## config.mk

```make
export PLATFORM = ihp-sg13g2
export DESIGN_NAME = key_debouncer
export DESIGN_NICKNAME = d
export VERILOG_FILES = /design/src/rtl/key_debouncer.sv
export SDC_FILE = /design/constraint.sdc
export NUM_CORES = 1
export LEC_CHECK = 0
export ABC_AREA = 1
export BUFFER_PORTS_ARGS = -buffer_cell sg13g2_buf_2
export CAP_MARGIN = 20
export CORE_UTILIZATION = 40
export DETAILED_ROUTE_END_ITERATION = 10
export SETUP_SLACK_MARGIN = 0.3
export SLEW_MARGIN = 10
export SYNTH_ARGS = -nofsm -noshare
export SYNTH_HDL_FRONTEND = slang
export SYNTH_SLANG_ARGS = --single-unit
```

## constraint.sdc

```tcl
create_clock -name clk -period 1.9 [get_ports clk]
set_input_delay 0.38 -clock clk [delete_from_list [all_inputs] [get_ports clk]]
set_output_delay 0.38 -clock clk [all_outputs]
set_load 0.02 [all_outputs]
```

## src/rtl/key_debouncer.sv

```systemverilog
// key_debouncer
//
// Conditions raw pushbutton pins for the music player's user interface.
// Each key is synchronised, debounced, and turned into a clean level plus
// single-cycle press, release and auto-repeat event pulses.
//
// Ports:
//   clk          system clock, all logic on the rising edge
//   reset        synchronous, active-high reset
//   key_in       raw pin levels, asynchronous to clk
//   key_state    debounced level per key, 1 = pressed
//   key_press    1-cycle pulse when a press is accepted
//   key_release  1-cycle pulse when a release is accepted
//   key_repeat   1-cycle pulse per auto-repeat tick while a key is held
module key_debouncer #(
    parameter int N_KEYS          = 4,
    parameter bit ACTIVE_LOW      = 1'b1,
    parameter int DEBOUNCE_CYCLES = 500000,
    parameter int HOLD_CYCLES     = 25000000,
    parameter int REPEAT_CYCLES   = 5000000,
    parameter bit REPEAT_EN       = 1'b1
) (
    input  logic              clk,
    input  logic              reset,
    input  logic [N_KEYS-1:0] key_in,
    output logic [N_KEYS-1:0] key_state,
    output logic [N_KEYS-1:0] key_press,
    output logic [N_KEYS-1:0] key_release,
    output logic [N_KEYS-1:0] key_repeat
);

    typedef enum logic [1:0] {
        RELEASED,
        PRESS_WAIT,
        HELD,
        RELEASE_WAIT
    } state_t;

    // When REPEAT_CYCLES exceeds HOLD_CYCLES the reload value
    // HOLD_CYCLES-REPEAT_CYCLES would be negative, so the hold counter is
    // offset by this bias to keep it unsigned without ever wrapping.
    localparam int HOLD_BIAS  = (REPEAT_CYCLES > HOLD_CYCLES) ? (REPEAT_CYCLES - HOLD_CYCLES) : 0;
    localparam int MAX_CYCLES = (DEBOUNCE_CYCLES > HOLD_CYCLES + HOLD_BIAS) ?
                                DEBOUNCE_CYCLES : (HOLD_CYCLES + HOLD_BIAS);
    localparam int CW         = $clog2(MAX_CYCLES + 1);

    localparam logic [CW-1:0] ONE         = CW'(1);
    localparam logic [CW-1:0] DCNT_LAST   = CW'(DEBOUNCE_CYCLES - 1);
    localparam logic [CW-1:0] HCNT_START  = CW'(HOLD_BIAS);
    localparam logic [CW-1:0] HCNT_FIRE   = CW'(HOLD_CYCLES + HOLD_BIAS);
    localparam logic [CW-1:0] HCNT_RELOAD = CW'(HOLD_CYCLES - REPEAT_CYCLES + HOLD_BIAS);

    logic [N_KEYS-1:0] sync1;
    logic [N_KEYS-1:0] sync2;
    logic [N_KEYS-1:0] pressed;

    // Two-flop synchroniser; both stages come out of reset at the released
    // pin level so no phantom press is seen after reset.
    always_ff @(posedge clk) begin
        if (reset) begin
            sync1 <= {N_KEYS{ACTIVE_LOW}};
            sync2 <= {N_KEYS{ACTIVE_LOW}};
        end else begin
            sync1 <= key_in;
            sync2 <= sync1;
        end
    end

    assign pressed = sync2 ^ {N_KEYS{ACTIVE_LOW}};

    for (genvar k = 0; k < N_KEYS; k++) begin : g_key
        state_t        state;
        state_t        state_nxt;
        logic [CW-1:0] dcnt;
        logic [CW-1:0] dcnt_nxt;
        logic [CW-1:0] hcnt;
        logic [CW-1:0] hcnt_nxt;
        logic          level_q;
        logic          level_nxt;
        logic          press_q;
        logic          press_nxt;
        logic          release_q;
        logic          release_nxt;
        logic          repeat_q;
        logic          repeat_nxt;
        logic          p;

        assign p = pressed[k];

        // State, counters and all outputs are registered together so every
        // output changes on the same edge as the transition that caused it.
        always_ff @(posedge clk) begin
            if (reset) begin
                state     <= RELEASED;
                dcnt      <= '0;
                hcnt      <= '0;
                level_q   <= 1'b0;
                press_q   <= 1'b0;
                release_q <= 1'b0;
                repeat_q  <= 1'b0;
            end else begin
                state     <= state_nxt;
                dcnt      <= dcnt_nxt;
                hcnt      <= hcnt_nxt;
                level_q   <= level_nxt;
                press_q   <= press_nxt;
                release_q <= release_nxt;
                repeat_q  <= repeat_nxt;
            end
        end

        // Debounce / hold FSM. Any opposite-level sample during a WAIT state
        // aborts the change, so a new attempt always needs a full run.
        always_comb begin
            state_nxt   = state;
            dcnt_nxt    = dcnt;
            hcnt_nxt    = hcnt;
            level_nxt   = level_q;
            press_nxt   = 1'b0;
            release_nxt = 1'b0;
            repeat_nxt  = 1'b0;
            case (state)
                RELEASED: begin
                    if (p) begin
                        state_nxt = PRESS_WAIT;
                        dcnt_nxt  = ONE;
                    end
                end
                PRESS_WAIT: begin
                    if (!p) begin
                        state_nxt = RELEASED;
                    end else if (dcnt == DCNT_LAST) begin
                        state_nxt = HELD;
                        level_nxt = 1'b1;
                        press_nxt = 1'b1;
                        hcnt_nxt  = HCNT_START;
                    end else begin
                        dcnt_nxt = dcnt + ONE;
                    end
                end
                HELD: begin
                    // With repeat disabled the counter saturates at the fire
                    // value; with it enabled the reload keeps it below.
                    if (!p) begin
                        state_nxt = RELEASE_WAIT;
                        dcnt_nxt  = ONE;
                    end else if (hcnt != HCNT_FIRE) begin
                        hcnt_nxt = hcnt + ONE;
                        if (REPEAT_EN && (hcnt_nxt == HCNT_FIRE)) begin
                            repeat_nxt = 1'b1;
                            hcnt_nxt   = HCNT_RELOAD;
                        end
                    end
                end
                RELEASE_WAIT: begin
                    if (p) begin
                        state_nxt = HELD;
                        hcnt_nxt  = HCNT_START;
                    end else if (dcnt == DCNT_LAST) begin
                        state_nxt   = RELEASED;
                        level_nxt   = 1'b0;
                        release_nxt = 1'b1;
                    end else begin
                        dcnt_nxt = dcnt + ONE;
                    end
                end
                default: begin
                    state_nxt = RELEASED;
                end
            endcase
        end

        assign key_state[k]   = level_q;
        assign key_press[k]   = press_q;
        assign key_release[k] = release_q;
        assign key_repeat[k]  = repeat_q;
    end

endmodule
```

Yosys cells after proc, flatten, opt, wreduce, memory -nomap -nowiden
Index checks and enable logic that the tools add are counted.
W data, S select, Z words.

cells by class
  add/subtract/negate cells = 8
  equality and inequality tests = 68
  multiplexer cells = 108
  bitwise operators = 21
  reductions and logical operators = 40

operators by type and width
  operator                 number
  $mux W25                 44
  $pmux W25 S4             4
  $pmux W25 S3             4
  $add A25 B1 Y25 const B  8
  $eq A25 B19 Y1 const B   4
  $eq A25 B25 Y1 const B   4
  $ne A25 B25 Y1 const B   4
  $ne A2 B2 Y1 const B     36
  $mux W2                  24
  $pmux W2 S4              4
  $reduce_and A4 Y1        8
  $mux W1                  24
  $ne A3 B3 Y1 const B     8
  $reduce_and A6 Y1        4
  $reduce_or A3 Y1         8
  $not A1 Y1               20
  $reduce_and A5 Y1        4
  $eq A2 B2 Y1 const B     8
  $reduce_or A4 Y1         4
  $reduce_bool A3 Y1       4
  $eq A2 B1 Y1 const B     4
  $logic_not A2 Y1         4
  $pmux W1 S2              4
  $reduce_bool A2 Y1       4
  $not A4 Y4               1

word-level totals
  register bits after elaboration = 232
  input bits = 6
  output and inout bits = 16
  logic and storage cells = 275

Logic depth before layout (Yosys ltp)
Gate-level depths: netlist of run 1.

  depth in word-level cells = 6
  depth in mapped cells = 21
  depth with buffers taken out = 21

Worst setup path after synthesis of run 1
OpenSTA, ideal clock, no wires.

  kind = flip-flop to flip-flop
  start point = reg g_key[2].hcnt[1]
  end point = reg g_key[2].hcnt[8]
  setup time = 0.126 ns
  data arrival time = 1.816 ns
  required time = 1.774 ns
  path slack = -0.043 ns
  stages on the path, launching flop included = 16
  buffers on the path = 1
  clock period less this slack = 1.943 ns
  cells stage by stage = dfrbpq_1 -> nand3_1 -> nor2_2 -> nand4_1 -> nor3_2 -> nand4_1 -> nor3_2 -> nand4_1 -> nor3_2 -> nand2_2 -> nand2_2 -> nand3_1 -> buf_8 -> nand2_2 -> nand2_1 -> a21oi_1

between the ends
  longest elaborated chain between the ends = 6
  elaborated cells on any way between the ends = 9
  those cells by class = add/sub: 1; eq/ne: 3; mux: 4; reduce/logical: 1

RTL lines
  item                      line  source
  start: declaration        76    logic [CW-1:0] hcnt;
  start signal: assignment  104   hcnt <= hcnt_nxt;
  $add A25 B1 Y25           148   hcnt_nxt = hcnt + ONE;
  $eq A25 B25 Y1            149   if (REPEAT_EN && (hcnt_nxt == HCNT_FIRE)) begin
  $mux W25                  149
  $mux W25                  147   end else if (hcnt != HCNT_FIRE) begin
  $mux W25                  144   if (!p) begin
  $pmux W25 S3              122   case (state)

Several ways; a longest one is shown, not always the timed one. The select of a mux whose other input is x is not followed.
A chain may end at the register's enable or synchronous reset.

Final worst setup path of run 1
  start point = reg g_key[3].hcnt[1]
  end point = reg g_key[3].hcnt[4]

between the ends
  longest elaborated chain between the ends = 6
  elaborated cells on any way between the ends = 9
  those cells by class = add/sub: 1; eq/ne: 3; mux: 4; reduce/logical: 1

RTL lines
  item                      line
  start: declaration        76
  start signal: assignment  104
  $add A25 B1 Y25           148
  $eq A25 B25 Y1            149
  $mux W25                  149
  $mux W25                  147
  $mux W25                  144
  $pmux W25 S3              122

Several ways; a longest one is shown, not always the timed one. The select of a mux whose other input is x is not followed.

==> run metrics, run 1 <==
outcome=finished with violations; violated checks=negative setup slack; top cell type by total area after synthesis=dfrbpq_1; largest net degree at the start of global routing=9; sequential area share after synthesis=49.0%; r2r setup slk=-0.46 ns; worst slew pin tran=0.388 ns; Nets=2417; I/O pin count=22; critical path endpoint category=flop; Mapped Cells=1643; Vias/cell=5.48; min-delay src=key_in[3]; total wire length=50.0 mm; Cell Count Post-Placement=1970; post-synth cell types=31; worst skew pair latency=0.30 ns; synth warn=1; Synth top cells by count=239 x nand2_1, 232 x dfrbpq_1, 213 x inv_1, 198 x nor2_1, 131 x a21oi_1; CP Data Required Time=2.07 ns; relative slew slack=84.5%; antenna cell count=0; Crit path max-delay family=buffers and inverters; fin cells=2412; pre-CTS WS=-0.0775 ns; RR Endpoint=g_key[3].hcnt[4]; gr ovfl total=0; Initial Utilization=40.6%; WL Metal4=3.24 mm; Worst Hold Depth=2; Worst setup SP type=flop; Avg WL per Cell=20.7 µm; Yosys top cell area share=49.0%; Worst path depth=28; Metal3 WL=19.0 mm; fraction of layout cells with a size suffix above 1=26.0%; # rows=63; Starting DRT DRC Count=873; vias in the first global route=12400; Worst VDD drop=18100 µV; placer congestion estimate=0.448; clk buf depth=3; TritonCTS clock tree=built; initial antenna violation count=0; PD cells=337 nW/µm²; Core Box Area=57200 µm²; cts-stage hold buffer count=0; GRT Total Usage=7.74%; Final Power=11.1 mW; Vias=13200; setup TNS=-7.07 ns; Syn Area/Cell=14.1 µm²; Synth area leaders=dfrbpq_1 49%, nand2_1 7.5%, nor2_1 6.2%, a21oi_1 5.1%, inv_1 5.0%; wl on Metal2=27.8 mm; Final Max Tran Viols=0; tap cell count=0; RSZ-0062 raised after global routing=true; DR DRC count=0; most frequent cell after synthesis=nand2_1; pins over their fanout limit=0; Critical Path Sink=g_key[3].hcnt[4]; H-Tree Depth=3; fin crit period=2.36 ns; Clk Tree Root Cell=buf_8; CP startpoint=g_key[3].hcnt[1]; worst setup margin=-0.456 ns; Layout area overhead=42.1%; leakage=1710 nW; first-pass detailed-route iteration total=5; CTS buffer count=38; chip height=276 µm; Worst-path clk slew=0.03 ns; Final ANT Viol Nets=0; clock sink total=232; largest stage delay on the critical path=0.19 ns; CP most frequent cell=buf_1; most used flip-flop cell after synthesis=dfrbpq_1; CP Buf/Inv Count=22; Mapped Area=23200 µm²; clock skew=0.00965 ns; hold crit path type=input pin to flop; FF-to-FF path depth=28; Seq cells post-synth=232; I/O Buffers=21; Reg-to-Reg Start=g_key[3].hcnt[1]; Arrival @ worst endpoint=2.53 ns; Final Cycle Share=124%; Max Clock Freq=425 MHz; slowest stage cell on the critical path=dfrbpq_2; dpl hpwl=29.5 mm; first-pass GRT wire length=74.0 mm; crit-path max FO=2; Die X=276 µm; Final setup viols=48; Hold Fails Final Rpt=0; DIE AREA=76000 µm²; crit path kind=flop to flop; Max Cap Viol=0
metal layers:
metal / vias to the layer above / GRT usage (%) / share of wire, %
Metal4: 6 / 0.242 / 6.5
Metal2: 5865 / 20.3 / 56
Metal1: 6901 / - / -
Metal5: - / 0 / 0.042
Metal3: 446 / 11.4 / 38
through the flow:
stage	hold WS, ns	cell area (µm²)	utilization (%)
after floorplan	0.253	25100	-
after global placement	0.256	25800	45.1
after detailed placement	0.260	25800	45.1
after CTS	0.222	30300	53.0
after global routing	0.215	32900	57.6
final	0.245	32900	57.6
placed cells by master, fill, tap and decap left out, types with 4 or more instances in the layout:
master,count
a22oi_1,9
inv_4,12
a21oi_2,35
nor2_2,85
nand4_1,49
nor3_2,69
nand2b_1,37
inv_1,165
buf_1,427
nor2_1,118
nor3_1,55
buf_8,41
nor2b_2,18
buf_2,104
nor4_1,20
buf_16,40
o21ai_1,41
buf_4,7
dfrbpq_2,45
dfrbpq_1,187
inv_2,38
xnor2_1,24
nand2_1,151
a21oi_1,97
and3_1,4
xor2_1,11
nor2b_1,18
and2_1,8
nand2_2,100
nor4_2,27
a21o_1,4
tiehi,232
nand3b_1,13
nand3_1,100
a221oi_1,14
worst register-to-register path: cells and delay by family (launching register included):
family	cells	stage delay (ns)
buf+inv	22	1.62
flops	1	0.19
simple gates	6	0.42
where the power goes:
| part | internal, mW | switching [mW] |
|---|---|---|
| combinational | 0.0506 | 0.163 |
| sequential | 6.62 | 0.00726 |
| clock | 2.79 | 1.47 |
how the worst min path moves through the flow:
stage / end / slack, ns
finish: sync1[3] / 0.24
global placement: sync2[1] / 0.26
floorplan: sync2[0] / 0.25
CTS: sync1[3] / 0.22
detailed placement: sync2[1] / 0.26
global route: sync1[3] / 0.22
area by class of cell:
type                    instances  area, µm²
fillers                      3027      24200
tie cells                     232       1680
flip-flops and latches        232      11400
clock buffers                  41       1660
multi-input cells            1113      11500
inverters                     216       1320
repair buffers                578       5260
registers in the layout, summed over array words and instances (netlist names):
name and flops:
sync1 4, g_key.level_q 4, g_key.state 8, g_key.release_q 4
g_key.repeat_q 4, g_key.hcnt 100, g_key.press_q 4, sync2 4
g_key.dcnt 100
cells by family (layout without fill, tap and decap cells):
logic type | Yosys count | count (layout) | synth area share (%)
buf+inv | 297 | 835 | 7.92
xor+xnor | 35 | 35 | 2.19
flops | 232 | 232 | 49.0
other cells | 1 | 232 | 0.0313
simple gates | 878 | 878 | 32.5
compound gates | 200 | 200 | 8.31
timing repair:
item	4_1_cts	5_1_grt
setup buffers	263	138
pin swaps	110	138
gates resized for setup	202	320
endpoints found under the setup margin	149	183
Note: power is estimated with default switching activity, not from simulation.
==> run 2, diff against run 1 <==
--- a/config.mk
+++ b/config.mk
@@ -7,10 +7,10 @@
 export LEC_CHECK = 0
 export ABC_AREA = 1
 export BUFFER_PORTS_ARGS = -buffer_cell sg13g2_buf_2
-export CAP_MARGIN = 20
+export CAP_MARGIN = 0
 export CORE_UTILIZATION = 40
 export DETAILED_ROUTE_END_ITERATION = 10
-export SETUP_SLACK_MARGIN = 0.3
+export SETUP_SLACK_MARGIN = 0.2
 export SLEW_MARGIN = 10
 export SYNTH_ARGS = -nofsm -noshare
 export SYNTH_HDL_FRONTEND = slang
==> run metrics, run 2 (synthesis results as in run 1) <==
outcome=finished with violations; violated checks=negative setup slack; crit path kind=flop to flop; first-pass detailed-route iteration total=4; I/O pin count=22; top flop regs=g_key.dcnt x100, g_key.hcnt x100, g_key.state x8; chip height=276 µm; Arrival @ worst endpoint=2.27 ns; fin crit period=2.11 ns; hold crit path type=input pin to flop; switching power total=1.63 mW; Finished Core Util=53.9%; relative slew slack=86.5%; CP most frequent cell=buf_1; largest stage delay on the critical path=0.18 ns; worst slew pin tran=0.339 ns; clock sink total=232; worst setup margin=-0.210 ns; pins over their fanout limit=0; fin cells=2292; pre-CTS WS=-0.0721 ns; Clk Tree Root Cell=buf_8; most frequent cells in the layout=357 x buf_1, 232 x tiehi, 198 x dfrbpq_1, 180 x inv_1, 166 x nand2_1; cts-stage hold buffer count=0; Metal3 WL=18.0 mm; clock skew=0.00849 ns; Int Power=9.45 mW; tap cell count=0; slowest stage cell on the critical path=dfrbpq_2; crit-path max FO=2; largest net degree at the start of global routing=9; worst skew pair latency=0.30 ns; fill count=3267; most common cell after layout, fill and taps aside=buf_1; TritonCTS clock tree=built; # rows=63; Hold Fails Final Rpt=0; Register Area=11400 µm²; total wire length=45.2 mm; first-pass GRT wire length=70.9 mm; wl on Metal2=25.6 mm; Die X=276 µm; initial antenna violation count=0; setup TNS=-2.75 ns; Final Max Tran Viols=0; Max Cap Viol=0; clock power share=38.4%; dpl hpwl=29.8 mm; H-Tree Depth=3; Core Box Area=57200 µm²; Avg WL per Cell=19.7 µm; multi-input logic area=11100 µm²; CP Data Required Time=2.06 ns; Starting DRT DRC Count=623; vias in the first global route=12000; CTS buffer count=38; Final setup viols=30; Layout area overhead=32.8%; I/O Buffers=21; RSZ-0062 raised after global routing=true; PD cells=360 nW/µm²; critical path endpoint category=flop; Final Power=11.1 mW; Flop pwr share=59.8%; Worst setup SP type=flop; Placed Instance Area=25700 µm²; placer congestion estimate=0.445; Sw Ratio=14.7%; final instance area=30800 µm²; Worst-path clk slew=0.03 ns; clk buf depth=3; Final ANT Viol Nets=0; Vias/cell=5.46; antenna cell count=0; final hold slack=0.248 ns; Worst VDD drop=9440 µV; WL Metal4=1.57 mm; Vias=12500; Cell Count Post-Placement=1977; DR DRC count=0; Initial Utilization=40.6%; GRT Total Usage=7.38%; DIE AREA=76000 µm²; Comb pwr share=1.7%; Nets=2297; leakage=1780 nW; Final Cycle Share=111%; Max Clock Freq=474 MHz; gr ovfl total=0; fraction of layout cells with a size suffix above 1=20.9%
[run 2: cell types whose count changed in the layout (fill, tap and decap cells not counted), sizes merged]
cell,previous run,this run
buf,619,499
[run 2: cell type report]
type | count | share of cell area (%)
flip-flops and latches | 232 | 37.1
clock buffers | 41 | 5.40
inverters | 216 | 4.07
repair buffers | 458 | 11.7
multi-input cells | 1113 | 36.2
tie cells | 232 | 5.47
[run 2: critical path, delay by kind of cell, from the launching register on]
family        cells  cell delay [ns]
buf+inv          21             1.38
flops             1             0.18
simple gates      6             0.40
[run 2: timing repair]
item	in CTS	in global routing
setup endpoints to repair	111	161
setup buffers	185	89
pin swaps	59	124
gates resized for setup	113	252
[run 2: worst paths after layout]
kind / start / end / slack, ns / cells past startpoint
worst max-delay path: g_key[3].hcnt[0] / g_key[3].hcnt[4] / -0.21 / 27
worst min-delay path: key_in[0] / sync1[0] / 0.25 / 2
worst max register to register: g_key[3].hcnt[0] / g_key[3].hcnt[4] / -0.21 / 27
worst min register to register: sync1[0] / sync2[0] / 0.27 / 1
[run 2: layer usage]
layer | up-vias | track usage (%) | share of wire, %
Metal3 | 287 | 11.3 | 40
Metal1 | 6653 | - | -
Metal4 | 0 | 0.0394 | 3.5
Metal5 | - | 0 | 0
Metal2 | 5571 | 19.0 | 57
[run 2: power by group through the flow]
stage,sequential [mW],clock [mW],combinational [mW]
2_1_floorplan,6.68,0,0.121
3_3_place_gp,6.68,0,0.170
3_5_place_dp,6.68,0,0.171
4_1_cts,6.63,4.34,0.175
5_1_grt,6.63,4.52,0.222
6_report,6.63,4.26,0.194
==> run 3, diff against run 2 <==
--- a/config.mk
+++ b/config.mk
@@ -8,8 +8,9 @@
 export ABC_AREA = 1
 export BUFFER_PORTS_ARGS = -buffer_cell sg13g2_buf_2
 export CAP_MARGIN = 0
-export CORE_UTILIZATION = 40
+export CORE_UTILIZATION = 56
 export DETAILED_ROUTE_END_ITERATION = 10
+export PLACE_DENSITY = 0.78
 export SETUP_SLACK_MARGIN = 0.2
 export SLEW_MARGIN = 10
 export SYNTH_ARGS = -nofsm -noshare
==> run metrics, run 3 (synthesis results as in run 1) <==
largest net degree at the start of global routing=9; Avg WL per Cell=22.5 µm; # rows=53; vias in the first global route=12600; Crit path max-delay family=simple AND/OR/NAND/NOR gates; Vias/cell=5.96; chip height=238 µm; final instance area=31600 µm²; critical path endpoint category=flop; Clk Tree Root Cell=buf_8; worst skew pair latency=0.29 ns; violated checks=negative setup slack; Final Max Tran Viols=0; FF-to-FF path depth=19; dpl hpwl=29.2 mm; PD cells=351 nW/µm²; Worst VDD drop=9170 µV; antenna cell count=0; first-pass GRT wire length=75.9 mm; pins over their fanout limit=0; largest stage delay on the critical path=0.19 ns; Finished Core Util=77.7%; clk buf depth=3; placer congestion estimate=0.453; Worst setup SP type=flop; crit path kind=flop to flop; CTS buffer count=38; Placed Instance Area=25500 µm²; fill count=1557; DIE AREA=56900 µm²; Max Clock Freq=463 MHz; Worst Hold Depth=2; Reg-to-Reg Start=g_key[3].hcnt[1]; CP most frequent cell=nand2_2; Nets=2358; top flop regs=g_key.dcnt x100, g_key.hcnt x100, g_key.state x8; Final ANT Viol Nets=0; Hold Fails Final Rpt=0; Final setup viols=46; Vias=14000; GRT Total Usage=10.6%; clock sink total=232; initial antenna violation count=0; leakage=787 nW; r2r setup slk=-0.26 ns; most common cell after layout, fill and taps aside=buf_1; relative slew slack=87.8%; tap cell count=0; RSZ-0062 raised after global routing=true; worst slew pin tran=0.306 ns; cts-stage hold buffer count=0; CP Data Required Time=2.08 ns; Endpoint, Worst Hold=sync1[3]; crit-path cells=nand2_2 > nor2b_2 > nand2_2 > nor2b_2 > nand2_2 > nor2_2 > nand4_1 > nor2_2 > nand4_1 > nor3_2 > nand3_1 > buf_4 > o21ai_1 > nand3_1 > nand2_1 > nand2_2 > nand2_2 > buf_8 > nor2_2; fraction of layout cells with a size suffix above 1=22.7%; slowest stage cell on the critical path=nand4_1; clock skew=0.00828 ns; Die X=238 µm; I/O Buffers=21; total wire length=52.9 mm; hold crit path type=input pin to flop; DR DRC count=0; RR Endpoint=g_key[3].hcnt[14]; worst setup margin=-0.258 ns; most frequent cells in the layout=395 x buf_1, 232 x tiehi, 187 x dfrbpq_1, 175 x inv_1, 164 x nand2_1; first-pass detailed-route iteration total=5; Starting DRT DRC Count=1180; Final Cycle Share=114%; min-delay src=key_in[3]; gr ovfl total=0; Worst-path clk slew=0.03 ns; I/O pin count=22; outcome=finished with violations; Arrival @ worst endpoint=2.34 ns; TritonCTS clock tree=built; Initial Utilization=57.0%; fin crit period=2.16 ns; CP Buf/Inv Count=2; Max Cap Viol=0; crit-path max FO=4; H-Tree Depth=3; Layout area overhead=36.3%; Core Box Area=40700 µm²
-- run 3: cell count changes in the layout (fill, tap and decap cells not counted), sizes merged --
cell	delta
buf	+61
-- run 3: layout make-up --
cell class / instances / area, µm² / share of cell area (%)
sequential: 232 / 11400 / 36.2
multi-input combinational: 1113 / 11300 / 35.7
timing repair buffer: 519 / 4250 / 13.4
tie: 232 / 1680 / 5.33
clock buffer: 41 / 1660 / 5.27
inverter: 216 / 1270 / 4.01
-- run 3: per-layer routing --
| metal | global-route usage [%] | routed length, µm | vias up |
|---|---|---|---|
| Metal5 | 0 | 65 | - |
| Metal4 | 1.23 | 6330 | 11 |
| Metal3 | 14.0 | 18400 | 949 |
| Metal2 | 29.2 | 28100 | 6285 |
| Metal1 | - | - | 6788 |
-- run 3: worst max-delay path by stage --
stage                                start           endpoint  slack (ns)  depth (start not counted)
after floorplan           g_key[2].hcnt[2]   g_key[2].hcnt[8]       -0.03                         15
after global placement    g_key[2].hcnt[2]  g_key[2].repeat_q       0.007                         14
after detailed placement  g_key[3].hcnt[1]  g_key[3].hcnt[12]       -0.12                         18
after CTS                 g_key[2].hcnt[3]  g_key[2].hcnt[10]       -0.07                         18
after global routing      g_key[3].hcnt[1]   g_key[3].hcnt[6]       -0.43                         19
final                     g_key[3].hcnt[1]  g_key[3].hcnt[14]       -0.26                         19
-- run 3: per-stage QoR --
| step | setup slack [ns] | instances | hold WS (ns) | total power, mW | TNS [ns] |
|---|---|---|---|---|---|
| floorplan | -0.0348 | 1874 | 0.253 | 6.80 | -0.0845 |
| global placement | 0.00724 | 1954 | 0.261 | 6.85 | 0 |
| detailed placement | -0.124 | 1954 | 0.264 | 6.85 | -1.64 |
| CTS | -0.0654 | 2228 | 0.224 | 11.1 | -0.718 |
| global route | -0.428 | 2353 | 0.211 | 11.3 | -15.25 |
| finish | -0.258 | 2353 | 0.248 | 11.1 | -7.25 |
-- run 3: what timing repair did --
| item | 4_1_cts | 5_1_grt |
|---|---|---|
| endpoints found under the setup margin | 107 | 169 |
| pin swaps | 91 | 127 |
| gates resized for setup | 147 | 279 |
| setup buffers | 233 | 125 |
-- run 3: power breakdown --
part	internal, mW	switching (mW)	total, mW
sequential	6.63	0.00804	6.63
combinational	0.0470	0.165	0.212
clock	2.79	1.45	4.24
total	9.46	1.62	11.1
